==> config.mk <==
export PLATFORM = ihp-sg13g2
export DESIGN_NAME = sumador_debounce_bcd
export DESIGN_NICKNAME = d
export VERILOG_FILES = /design/src/rtl/sumador_debounce_bcd.sv
export SDC_FILE = /design/constraint.sdc
export NUM_CORES = 1
export LEC_CHECK = 0
export BUFFER_PORTS_ARGS = -buffer_cell sg13g2_buf_2
export CORE_ASPECT_RATIO = 0.6
export CORE_MARGIN = 24
export CORE_UTILIZATION = 55
export CTS_BUF_LIST = sg13g2_buf_4
export DETAILED_ROUTE_END_ITERATION = 7
export GPL_TIMING_DRIVEN = 0
export MAX_ROUTING_LAYER = Metal4
export PLACE_DENSITY = 0.77
export SLEW_MARGIN = 20
export SYNTH_ARGS = -nofsm -noshare
export SYNTH_HDL_FRONTEND = slang
export SYNTH_SLANG_ARGS = --single-unit
==> constraint.sdc <==
create_clock -name clk -period 1.1 [get_ports clk]
set_input_delay 0.11 -clock clk [delete_from_list [all_inputs] [get_ports clk]]
set_output_delay 0.11 -clock clk [all_outputs]
set_load 0.1 [all_outputs]
==> src/rtl/sumador_debounce_bcd.sv <==
// sumador_debounce_bcd: button-driven up-counter with debounce and BCD display feed.
//
// A raw, bouncy, active-low push button is synchronized and debounced. Each clean press
// increments an N-bit count. After reset the count is loaded once from the switches.
// The count is then converted to two BCD digits by a sequential double-dabble engine.
//
// Ports:
//   clk        system clock; all state changes on the rising edge except reset
//   btn_rst    asynchronous active-low reset
//   btn_add    raw increment button, active-low, asynchronous to clk, bouncy
//   data_in    start value from the switches, sampled only in the load state
//   count      current binary count
//   bcd_out    [7:4] tens digit, [3:0] units digit of count
//   bcd_valid  high when bcd_out matches the current count
module sumador_debounce_bcd #(
    parameter int unsigned N          = 6,
    parameter int unsigned DEB_CYCLES = 500000,
    parameter bit          WRAP       = 1'b1
) (
    input  logic         clk,
    input  logic         btn_rst,
    input  logic         btn_add,
    input  logic [N-1:0] data_in,
    output logic [N-1:0] count,
    output logic [7:0]   bcd_out,
    output logic         bcd_valid
);

    localparam int unsigned    DebW     = $clog2(DEB_CYCLES);
    localparam logic [DebW-1:0] DebMax  = DebW'(DEB_CYCLES - 1);
    localparam logic [N-1:0]   CntMax   = '1;
    localparam int unsigned    ScrW     = 8 + N;
    localparam logic [2:0]     IterLast = 3'(N - 1);

    typedef enum logic {StLoad, StRun}   ctrl_e;
    typedef enum logic {StIdle, StShift} conv_e;

    // Synchronizer and debounce
    logic            sync1_q, sync1_d;
    logic            sync_q, sync_d;
    logic            btn_stable_q, btn_stable_d;
    logic            stable_prev_q, stable_prev_d;
    logic [DebW-1:0] deb_cnt_q, deb_cnt_d;
    logic            add_pulse;

    // Control
    ctrl_e           ctrl_q, ctrl_d;
    logic [N-1:0]    count_q, count_d;
    logic            start;

    // Converter
    conv_e           conv_q, conv_d;
    logic [ScrW-1:0] scratch_q, scratch_d;
    logic [2:0]      iter_q, iter_d;
    logic [7:0]      bcd_out_q, bcd_out_d;
    logic            bcd_valid_q, bcd_valid_d;
    logic [ScrW-1:0] adj;
    logic [ScrW-1:0] shifted;

    assign sync1_d       = btn_add;
    assign sync_d        = sync1_q;
    assign stable_prev_d = btn_stable_q;

    // A new level is accepted only after DEB_CYCLES consecutive cycles away from the
    // stable level; any return to the stable level restarts the count.
    always_comb begin
        btn_stable_d = btn_stable_q;
        deb_cnt_d    = '0;
        if (sync_q != btn_stable_q) begin
            if (deb_cnt_q == DebMax) begin
                btn_stable_d = sync_q;
            end else begin
                deb_cnt_d = deb_cnt_q + 1'b1;
            end
        end
    end

    // Press is the falling edge of the debounced level; release gives no pulse.
    assign add_pulse = stable_prev_q & ~btn_stable_q;

    always_comb begin
        ctrl_d  = ctrl_q;
        count_d = count_q;
        start   = 1'b0;
        unique case (ctrl_q)
            StLoad: begin
                count_d = data_in;
                start   = 1'b1;
                ctrl_d  = StRun;
            end
            StRun: begin
                if (add_pulse) begin
                    if (count_q != CntMax) begin
                        count_d = count_q + 1'b1;
                        start   = 1'b1;
                    end else if (WRAP) begin
                        count_d = '0;
                        start   = 1'b1;
                    end else begin
                        // Saturated: reconvert only if a display update is still pending.
                        start = ~bcd_valid_q;
                    end
                end
            end
            default: ctrl_d = StLoad;
        endcase
    end

    // Double dabble: scratch is {tens, units, binary}; each step adds 3 to any digit >= 5
    // and then shifts left, so after N steps the digits hold the BCD result.
    always_comb begin
        adj = scratch_q;
        if (adj[N+3:N] >= 4'd5) begin
            adj[N+3:N] = adj[N+3:N] + 4'd3;
        end
        if (adj[N+7:N+4] >= 4'd5) begin
            adj[N+7:N+4] = adj[N+7:N+4] + 4'd3;
        end
        shifted = {adj[ScrW-2:0], 1'b0};
    end

    always_comb begin
        conv_d      = conv_q;
        scratch_d   = scratch_q;
        iter_d      = iter_q;
        bcd_out_d   = bcd_out_q;
        bcd_valid_d = bcd_valid_q;
        if (start) begin
            // A restart during SHIFT drops the old operand so no stale result appears.
            scratch_d   = {8'h00, count_d};
            iter_d      = '0;
            bcd_valid_d = 1'b0;
            conv_d      = StShift;
        end else if (conv_q == StShift) begin
            scratch_d = shifted;
            iter_d    = iter_q + 3'd1;
            if (iter_q == IterLast) begin
                bcd_out_d   = shifted[ScrW-1:N];
                bcd_valid_d = 1'b1;
                conv_d      = StIdle;
            end
        end
    end

    always_ff @(posedge clk or negedge btn_rst) begin
        if (!btn_rst) begin
            sync1_q       <= 1'b1;
            sync_q        <= 1'b1;
            btn_stable_q  <= 1'b1;
            stable_prev_q <= 1'b1;
            deb_cnt_q     <= '0;
            ctrl_q        <= StLoad;
            count_q       <= '0;
            conv_q        <= StIdle;
            scratch_q     <= '0;
            iter_q        <= '0;
            bcd_out_q     <= 8'h00;
            bcd_valid_q   <= 1'b0;
        end else begin
            sync1_q       <= sync1_d;
            sync_q        <= sync_d;
            btn_stable_q  <= btn_stable_d;
            stable_prev_q <= stable_prev_d;
            deb_cnt_q     <= deb_cnt_d;
            ctrl_q        <= ctrl_d;
            count_q       <= count_d;
            conv_q        <= conv_d;
            scratch_q     <= scratch_d;
            iter_q        <= iter_d;
            bcd_out_q     <= bcd_out_d;
            bcd_valid_q   <= bcd_valid_d;
        end
    end

    assign count     = count_q;
    assign bcd_out   = bcd_out_q;
    assign bcd_valid = bcd_valid_q;

endmodule

==> results of run 1 <==
## cell type report
| cell class | count | area, um^2 | area share |
|---|---|---|---|
| Buffer | 10 | 111 | 0.0185 |
| Clock buffer | 17 | 247 | 0.0411 |
| Clock inverter | 15 | 81.6 | 0.0136 |
| Inverter | 11 | 59.9 | 0.00998 |
| Multi-Input combinational cell | 197 | 2070 | 0.346 |
| Sequential cell | 57 | 2810 | 0.469 |
| Tie cell | 1 | 7.26 | 0.00121 |
| Timing Repair Buffer | 70 | 604 | 0.101 |
## cells in the mapped netlist
cell type	count	share of area
nor2_1	40	0.058
xnor2_1	17	0.049
a22oi_1	5	0.011
nor3_1	6	0.011
nand2_1	14	0.020
nor4_1	3	0.0065
and3_1	2	0.0051
or3_1	4	0.010
nand3b_1	1	0.0025
buf_1	6	0.0087
and4_1	2	0.0058
buf_4	4	0.012
a221oi_1	2	0.0058
o21ai_1	20	0.036
and2_1	5	0.0091
nand2b_1	8	0.015
nor2b_1	4	0.0073
nand3_1	9	0.016
or2_1	1	0.0018
inv_1	11	0.012
xor2_1	8	0.023
or4_1	3	0.0087
nand4_1	6	0.013
nor2b_2	1	0.0025
tiehi	1	0.0015
a21o_1	5	0.013
dfrbpq_1	57	0.56
a21oi_1	20	0.036
mux2_1	11	0.040
## power by group through the flow
stage | registers (mW) | clock network (mW) | logic (mW)
2_1_floorplan | 3.15 | 0 | 0.151
3_3_place_gp | 3.00 | 0 | 0.416
3_5_place_dp | 3.01 | 0 | 0.436
4_1_cts | 2.97 | 1.16 | 0.453
5_1_grt | 2.98 | 1.27 | 0.495
6_report | 2.97 | 1.15 | 0.458
## sequential cells by signal, summed over array words and instances, names as in the netlist
| signal | count |
|---|---|
| btn_stable_q | 1 |
| conv_q | 1 |
| iter_q | 3 |
| bcd_valid | 1 |
| sync_q | 1 |
| deb_cnt_q | 19 |
| count | 6 |
| bcd_out | 8 |
| scratch_q | 14 |
| stable_prev_q | 1 |
| ctrl_q | 1 |
| sync1_q | 1 |
## metrics by stage
stage	cells	hold slack [ns]	setup TNS, ns
global route	378	0.0165	-0.651
floorplan	276	0.161	0
CTS	365	0.00677	-0.128
global placement	299	0.186	-0.655
finish	378	0.0145	-0.0350
detailed placement	316	0.186	-2.41
## worst max-delay path: cells and delay by family, from the launching register on
kind,cells,cell delay (ns)
DFF,1,0.20
AOI/OAI and AO/OA,1,0.07
and+or+nand+nor,3,0.51
buffers and inverters,2,0.22
## cell families after synthesis
group,after synthesis,share of synthesized area
DFF,57,0.559
other,1,0.00145
and+or+nand+nor,109,0.193
buffers and inverters,21,0.0323
xor gates and xnor gates,25,0.0726
AOI/OAI and AO/OA,52,0.102
muxes,11,0.0399
## metal layers
| metal | up-vias | GRT usage |
|---|---|---|
| Metal1 | 1184 | - |
| Metal2 | 1032 | 0.138 |
| Metal3 | 50 | 0.116 |
| Metal4 | 0 | 0 |
| Metal5 | - | - |
## worst min path at each step
| stage | start | to | slack [ns] |
|---|---|---|---|
| after floorplan | btn_add | sync1_q | 0.16 |
| after global placement | sync1_q | sync_q | 0.19 |
| after detailed placement | sync1_q | sync_q | 0.19 |
| after CTS | data_in[1] | count[1] | 0.007 |
| after global routing | data_in[3] | count[3] | 0.02 |
| final | data_in[1] | count[1] | 0.01 |
## what timing repair did
item                                   in CTS  in global routing
setup endpoints to repair                  17                 22
endpoints found under the hold margin       1                  0
resized for setup                          13                 12
hold buffers                                1                  0
pin swaps                                   7                  9
setup buffers                              16                 14
## cells in the final DEF (no fill, tap or decap), types with 6 or more instances in the layout
| cell type | count |
|---|---|
| inv_1 | 26 |
| buf_1 | 46 |
| mux2_1 | 11 |
| nand4_1 | 6 |
| nand2_1 | 14 |
| xnor2_1 | 17 |
| buf_2 | 26 |
| buf_4 | 21 |
| nand3_1 | 9 |
| nor3_1 | 6 |
| a21oi_1 | 18 |
| nand2b_1 | 8 |
| o21ai_1 | 20 |
| nor2_1 | 39 |
| dfrbpq_2 | 11 |
| xor2_1 | 8 |
| dfrbpq_1 | 46 |
==> reports/results.ini, run 1 <==
[global_route]
grt_pass1_vias=2342
grt_pass1_wl_um=14500
antenna_found_initial=0
grt_max_degree=17
grt.overflow.total=0
track_usage=0.0876

[clocking]
cts_tree=built
h-tree-depth=4
clk_pin_slew_ns=0.04
numCtsBuffers=17
clock-sinks=57
clk_path_buf_depth=2
clock_latency_ns=0.28
root_buffer=buf_4

[synthesis]
synth_area_mm2=0.00500
synth_seq_cells=57
netlist_instances=276
ys_seq_area_frac=0.559
syn_nets=285
synth.distinct_cells=29
yosys_warnings=1
synth_area_per_cell_um2=18.1

[floorplanning]
start_util=0.598
dieArea_mm2=0.0208
rows=18
taps=0
core_area_mm2=0.00836
die_h_um=122
ios=24
die_w_um=171

[timing]
tightest_slew_ns=0.240
timing.final.ws_setup_ns=-0.0176
drv_fanout=1
skew_ns=0.00713
hold_viol_final=0
grt_setup_unrepaired=true
fin_crit_ns=1.12
fmax_ghz=0.895
slew_violations=0
max_slew_margin=0.904
setup_viol=3
finalCritPeriodShare=1.02

[status]
outcome=finished, violations left
violations=max-fanout violations, negative setup slack

[power]
seq_power_share=0.649
internal_power_mw=3.66
power.share.switching=0.201
fin_total_pwr_mw=4.58
power_frac_comb=0.100
netSwitchingPower_mw=0.921
p_clk_frac=0.251
p_leak_nw=182
irDropWorstVdd_v=0.00740
power.density_mw_per_mm2=764

[critical_path]
worstSetupPathType=reg2reg
crit_start=deb_cnt_q[2]
arrival_ns=1.28
r2r_setup_slack_ns=-0.02
cp-endpoint=deb_cnt_q[16]
slowest_delay_ns=0.24
crit_required_ns=1.26
endpoint_kind=register
crit_fanout=7
r2r_cells=6
reg2reg_to=deb_cnt_q[16]
r2r_start=deb_cnt_q[2]
crit_chain=nand4_1 > buf_4 > or4_1 > buf_8 > or3_1 > a21oi_2
critPathSlowestCell=or4_1
start_kind=register

[cells_and_area]
post-route-util=0.717
n_antenna_cell=0
fill_cells=382
area_delta_synth_final_pct=20.0
fin_nets=374
final_area_mm2=0.00600
drive_above_1_share=0.180

[route]
drc_errors=0
viasPerCell=5.99
metal4_wirelength_um=236
route.metal3.wl_um=4810
drt-total-wl_um=9160
metal2Wirelength_um=4120
top_layer=Metal4
ant_nets=0
vias=2266
wl_per_cell_um=24.2
drt_iter0_drc=137
drtPass1Iterations=4

[hold_path]
worstHoldPathCells=3
hp-class=in2reg

[placed_design]
dp_slack_ns=-0.231
globalplace.congestion=0.601
port_buffers=23
dp_hpwl_um=6530
placed_area_mm2=0.00533

[job]
maxCapViolations=0

Power figures use the tool's default switching activity.
==> run 2: changes to the inputs <==
- CELL_PAD_IN_SITES_DETAIL_PLACEMENT: unset -> 0
- CELL_PAD_IN_SITES_GLOBAL_PLACEMENT: unset -> 1
- CORE_UTILIZATION: 55 -> 49
- PLACE_DENSITY: 0.77 -> 0.82
- REMOVE_ABC_BUFFERS: unset -> 1
==> reports/results.ini, run 2 (synthesis gave the netlist of run 1 again) <==
[route]
drtPass1Iterations=4  ; unchanged
ant_nets=0  ; unchanged
drt_iter0_drc=67  ; -51%
drc_errors=0  ; unchanged
vias=2171  ; -4.2%
drt-total-wl_um=8410  ; -8.2%
viasPerCell=6.06  ; +1.2%
wl_per_cell_um=23.5  ; -3.1%

[status]
outcome=finished, violations left
violations=max-fanout violations

[clocking]
clock_latency_ns=0.28  ; about the same
clk_path_buf_depth=2  ; unchanged
h-tree-depth=4  ; unchanged
clk_pin_slew_ns=0.04  ; about the same
cts_tree=built
clock-sinks=57  ; unchanged
numCtsBuffers=17  ; unchanged
root_buffer=buf_4

[floorplanning]
taps=0  ; unchanged
die_h_um=126  ; +3.6%
start_util=0.508  ; -0.0895
rows=20  ; +2
dieArea_mm2=0.0225  ; +8.0%
die_w_um=178  ; +4.3%
core_area_mm2=0.00983  ; +18%
ios=24  ; unchanged

[timing]
tightest_slew_ns=0.261  ; +0.0216 ns
hold_viol_final=0  ; unchanged
slew_violations=0  ; unchanged
finalCritPeriodShare=0.997  ; -0.0186
fmax_ghz=0.911  ; +1.9%
drv_fanout=1  ; unchanged
setup_viol=0  ; -3
grt_setup_unrepaired=true
timing.final.ws_setup_ns=0.00288  ; +0.0205 ns
max_slew_margin=0.896  ; -0.00862
finalSetupTns_ns=0  ; +0.0350 ns
fin_crit_ns=1.10  ; -0.0205 ns
skew_ns=0.00625  ; -0.000885 ns

[global_route]
track_usage=0.0724  ; -0.0152
grt_pass1_wl_um=13200  ; -8.9%
grt.overflow.total=0  ; unchanged
grt_pass1_vias=2232  ; -4.7%
grt_max_degree=17  ; unchanged
antenna_found_initial=0  ; unchanged

[placed_design]
port_buffers=23  ; unchanged
globalplace.congestion=0.588  ; -2.3%
dp_slack_ns=-0.231  ; +0.000180 ns
dp_hpwl_um=6170  ; -5.5%

[cells_and_area]
drive_above_1_share=0.184  ; +0.00446
n_antenna_cell=0  ; unchanged
fin_nets=362  ; -3.2%
post-route-util=0.594  ; -0.123
area_delta_synth_final_pct=16.9
fill_cells=535  ; +40%
final_common_cell=dfrbpq_1
final_cell_mix=dfrbpq_1, nor2_1, buf_1
regMostFlops=deb_cnt_q
largest_reg_flops=19  ; unchanged

[critical_path]
endpoint_kind=register
crit_start=deb_cnt_q[10]
worstSetupPathType=reg2reg
reg2reg_to=deb_cnt_q[16]
crit_fanout=7  ; unchanged
arrival_ns=1.25  ; -0.03 ns
r2r_setup_slack_ns=0.003  ; +0.02 ns
crit_required_ns=1.26  ; about the same
r2r_cells=5  ; -1
r2r_start=deb_cnt_q[10]
cp-endpoint=deb_cnt_q[16]
critPathSlowestCell=or4_1
slowest_delay_ns=0.33  ; +0.09 ns
crit_chain=nand4_1 > or4_1 > buf_1 > o21ai_1 > a21oi_1
start_kind=register

[power]
p_leak_nw=274  ; +51%
irDropWorstVdd_v=0.0200  ; +170%
power.density_mw_per_mm2=772  ; +0.97%
fin_total_pwr_mw=4.51  ; -1.6%

[hold_path]
hp-class=in2reg

[job]
maxCapViolations=0  ; unchanged

run 2: cell types whose count changed in the layout (fill, tap and decap cells not counted), moves of 2 or more:
cell,before,now
a21oi_1,18,20
buf_1,46,34
inv_1,26,18
a21oi_2,2,0
run 2: worst min-delay path by stage:
stage               startpoint  endpoint  slack (ns)  depth (start not counted)
floorplan              btn_add   sync1_q        0.16                          1
global placement       sync1_q    sync_q        0.18                          0
detailed placement     sync1_q    sync_q        0.19                          0
CTS                 data_in[1]  count[1]        0.02                          3
global route        data_in[3]  count[3]        0.01                          3
finish              data_in[1]  count[1]        0.02                          3
run 2: cell type report:
class,count,area (um^2),area share
Tie cell,1,7.26,0.00124
Multi-Input combinational cell,197,2070,0.354
Sequential cell,57,2810,0.481
Clock buffer,17,247,0.0422
Timing Repair Buffer,68,613,0.105
Inverter,11,59.9,0.0102
Clock inverter,7,38.1,0.00652
run 2: worst max-delay path: cells and delay by family (launching register included):
family | cells | cell delay [ns]
and+or+nand+nor | 2 | 0.52
DFF | 1 | 0.21
AOI/OAI and AO/OA | 2 | 0.15
buffers and inverters | 1 | 0.11
run 2: report_power, final:
group	internal, mW	total, mW	switching (mW)
logic	0.143	0.449	0.306
clock network	0.579	1.08	0.504
registers	2.92	2.98	0.0594
total	3.64	4.51	0.870
run 2: routing by layer:
| layer | GRT usage | wire length [um] | up-vias |
|---|---|---|---|
| Metal1 | - | - | 1147 |
| Metal5 | - | 0 | - |
| Metal3 | 0.0989 | 4340 | 29 |
| Metal4 | 0 | 84 | 0 |
| Metal2 | 0.110 | 3980 | 995 |
run 2: timing repair:
item,in CTS,in global routing
hold buffers,1,0
setup buffers,4,17
endpoints found under the setup margin,26,22
endpoints found under the hold margin,1,0
cloned,0,0
pin swaps,4,12
resized for setup,13,13
run 2: per-stage QoR:
| step | hold WS [ns] | instances | area (um^2) |
|---|---|---|---|
| after floorplan | 0.161 | 266 | 4900 |
| after global placement | 0.184 | 289 | 5100 |
| after detailed placement | 0.188 | 313 | 5280 |
| after CTS | 0.0168 | 341 | 5660 |
| after global routing | 0.0104 | 358 | 5840 |
| final | 0.0236 | 358 | 5840 |
==> run 3: changes to the inputs <==
- CORE_ASPECT_RATIO: 0.6 -> 1.2
- MAX_ROUTING_LAYER: Metal4 -> unset
==> reports/results.ini, run 3 (synthesis gave the netlist of run 1 again) <==
[critical_path]
crit_required_ns=1.25  ; about the same
critPathSlowestCell=dfrbpq_1
worstSetupPathType=reg2reg
r2r_start=deb_cnt_q[12]
arrival_ns=1.23  ; -0.02 ns
r2r_cells=5  ; unchanged
worst-path-buf-inv=1  ; unchanged
crit_chain=nand4_1 > or4_1 > buf_4 > or3_1 > a21oi_1
r2r_setup_slack_ns=0.02  ; +0.02 ns
endpoint_kind=register
slowest_delay_ns=0.25  ; -0.08 ns
crit_fanout=7  ; unchanged
reg2reg_to=deb_cnt_q[16]
crit_family=simple AND/OR/NAND/NOR gates
start_kind=register

[power]
power_frac_comb=0.097  ; -0.003
power.share.switching=0.192  ; -0.000771
irDropWorstVdd_v=0.00568  ; -72%
netSwitchingPower_mw=0.865  ; -0.60%
internal_power_mw=3.63  ; -0.11%
power.density_mw_per_mm2=770  ; -0.18%
p_clk_frac=0.242  ; +0.002
seq_power_share=0.661  ; about the same
p_leak_nw=273  ; -0.53%

[placed_design]
globalplace.congestion=0.473  ; -19%
dp_hpwl_um=5680  ; -7.9%
placed_area_mm2=0.00526  ; -0.28%
place_inst=311  ; -0.64%
port_buffers=23  ; unchanged
dp_slack_ns=-0.328  ; -0.0973 ns

[hold_path]
min_to=count[3]
hp-class=in2reg
worstHoldStart=data_in[3]
worstHoldPathCells=3  ; unchanged

[clocking]
numCtsBuffers=17  ; unchanged
clk_pin_slew_ns=0.04  ; about the same
clk_path_buf_depth=2  ; unchanged
clock_latency_ns=0.28  ; about the same
cts_tree=built
clock-sinks=57  ; unchanged
h-tree-depth=4  ; unchanged
root_buffer=buf_4

[timing]
skew_ns=0.00557  ; -0.000678 ns
hold_viol_final=0  ; unchanged
slew_violations=0  ; unchanged
tightest_slew_ns=0.236  ; -0.0249 ns
finalCritPeriodShare=0.978  ; -0.0191
max_slew_margin=0.906  ; +0.00992
holdWs_ns=0.0193  ; -0.00429 ns
drv_fanout=1  ; unchanged
fin_crit_ns=1.08  ; -0.0210 ns
setup_viol=0  ; unchanged
timing.final.ws_setup_ns=0.0238  ; +0.0210 ns
fmax_ghz=0.929  ; +1.9%

[cells_and_area]
stdcell_count=360  ; +0.56%
fill_cells=511  ; -4.5%
final_common_cell=dfrbpq_1
fin_nets=364  ; +0.55%
drive_above_1_share=0.169  ; -0.0149
n_antenna_cell=0  ; unchanged
largest_reg_flops=19  ; unchanged
final_cell_mix=dfrbpq_1, nor2_1, buf_1
final_area_mm2=0.00584  ; about the same
seq_area_mm2=0.00281  ; about the same
area_delta_synth_final_pct=16.9  ; about the same
multi_input_area_mm2=0.00205  ; -0.79%
post-route-util=0.599  ; +0.00468
regMostFlops=deb_cnt_q

[status]
violations=max-fanout violations
outcome=finished, violations left

[job]
maxCapViolations=0  ; unchanged

[global_route]
grt_pass1_vias=2181  ; -2.3%
grt.overflow.total=0  ; unchanged
track_usage=0.0532  ; -0.0192
grt_max_degree=17  ; unchanged
grt_pass1_wl_um=13200  ; -0.33%
antenna_found_initial=0  ; unchanged

[route]
wl_per_cell_um=22.1  ; -5.8%
ant_nets=0  ; unchanged
drc_errors=0  ; unchanged
metal4_wirelength_um=123  ; +46%
drtPass1Iterations=4  ; unchanged
metal2Wirelength_um=4730  ; +19%
vias=2124  ; -2.2%
drt-total-wl_um=7960  ; -5.3%
route.metal3.wl_um=3090  ; -29%
viasPerCell=5.90  ; -2.7%
drt_iter0_drc=117  ; +75%

[floorplanning]
ios=24  ; unchanged
die_w_um=140  ; -21%
die_h_um=159  ; +26%
taps=0  ; unchanged
start_util=0.512  ; +0.00416
core_area_mm2=0.00975  ; -0.81%
dieArea_mm2=0.0222  ; -1.2%
rows=28  ; +40%

[run 3: power by group through the flow]
stage / Clock, mW / Combinational, mW / Sequential (mW)
finish: 1.09 / 0.437 / 2.97
global route: 1.23 / 0.475 / 2.98
CTS: 1.11 / 0.434 / 2.98
detailed placement: 0 / 0.424 / 3.00
global placement: 0 / 0.399 / 3.01
floorplan: 0 / 0.138 / 3.16
[run 3: area by class of cell]
cell class              count  area share
multi-input cells         197       0.351
inverters                  11      0.0103
clock buffers              17      0.0422
repair buffers             70       0.108
flip-flops and latches     57       0.481
tie cells                   1     0.00124
clock inverters             7     0.00652
[run 3: how the worst max path moves through the flow]
stage	startpoint	cells past startpoint	slack, ns	end
CTS	deb_cnt_q[0]	4	0.01	deb_cnt_q[16]
global placement	conv_q	4	-0.68	bcd_out[6]
global route	deb_cnt_q[6]	6	-0.03	deb_cnt_q[15]
floorplan	conv_q	4	-0.28	bcd_out[2]
finish	deb_cnt_q[12]	5	0.02	deb_cnt_q[16]
detailed placement	conv_q	8	-0.33	bcd_out[6]
[run 3: worst min-delay path, stage by stage]
cell and delay [ns]:
buf_2 0.06, nor2_1 0.06, a21oi_1 0.04
[run 3: repair_timing]
item / 4_1_cts / 5_1_grt
hold buffers: 2 / 1
gates resized for setup: 14 / 7
pin swaps: 5 / 10
setup endpoints to repair: 25 / 21
setup buffers: 6 / 18
endpoints found under the hold margin: 2 / 1
[run 3: stage by stage]
stage | setup TNS, ns | power [mW]
6_report | 0 | 4.50
5_1_grt | -0.0634 | 4.68
4_1_cts | 0 | 4.52
3_5_place_dp | -3.61 | 3.43
3_3_place_gp | -7.41 | 3.41
2_1_floorplan | -3.02 | 3.30
[run 3: per-layer routing]
| metal | global-route usage | share of wire | vias to the layer above |
|---|---|---|---|
| Metal1 | - | - | 1160 |
| Metal2 | 0.145 | 0.59 | 940 |
| Metal3 | 0.0754 | 0.39 | 22 |
| Metal4 | 0 | 0.015 | 2 |
| Metal5 | 0 | 0.0019 | - |
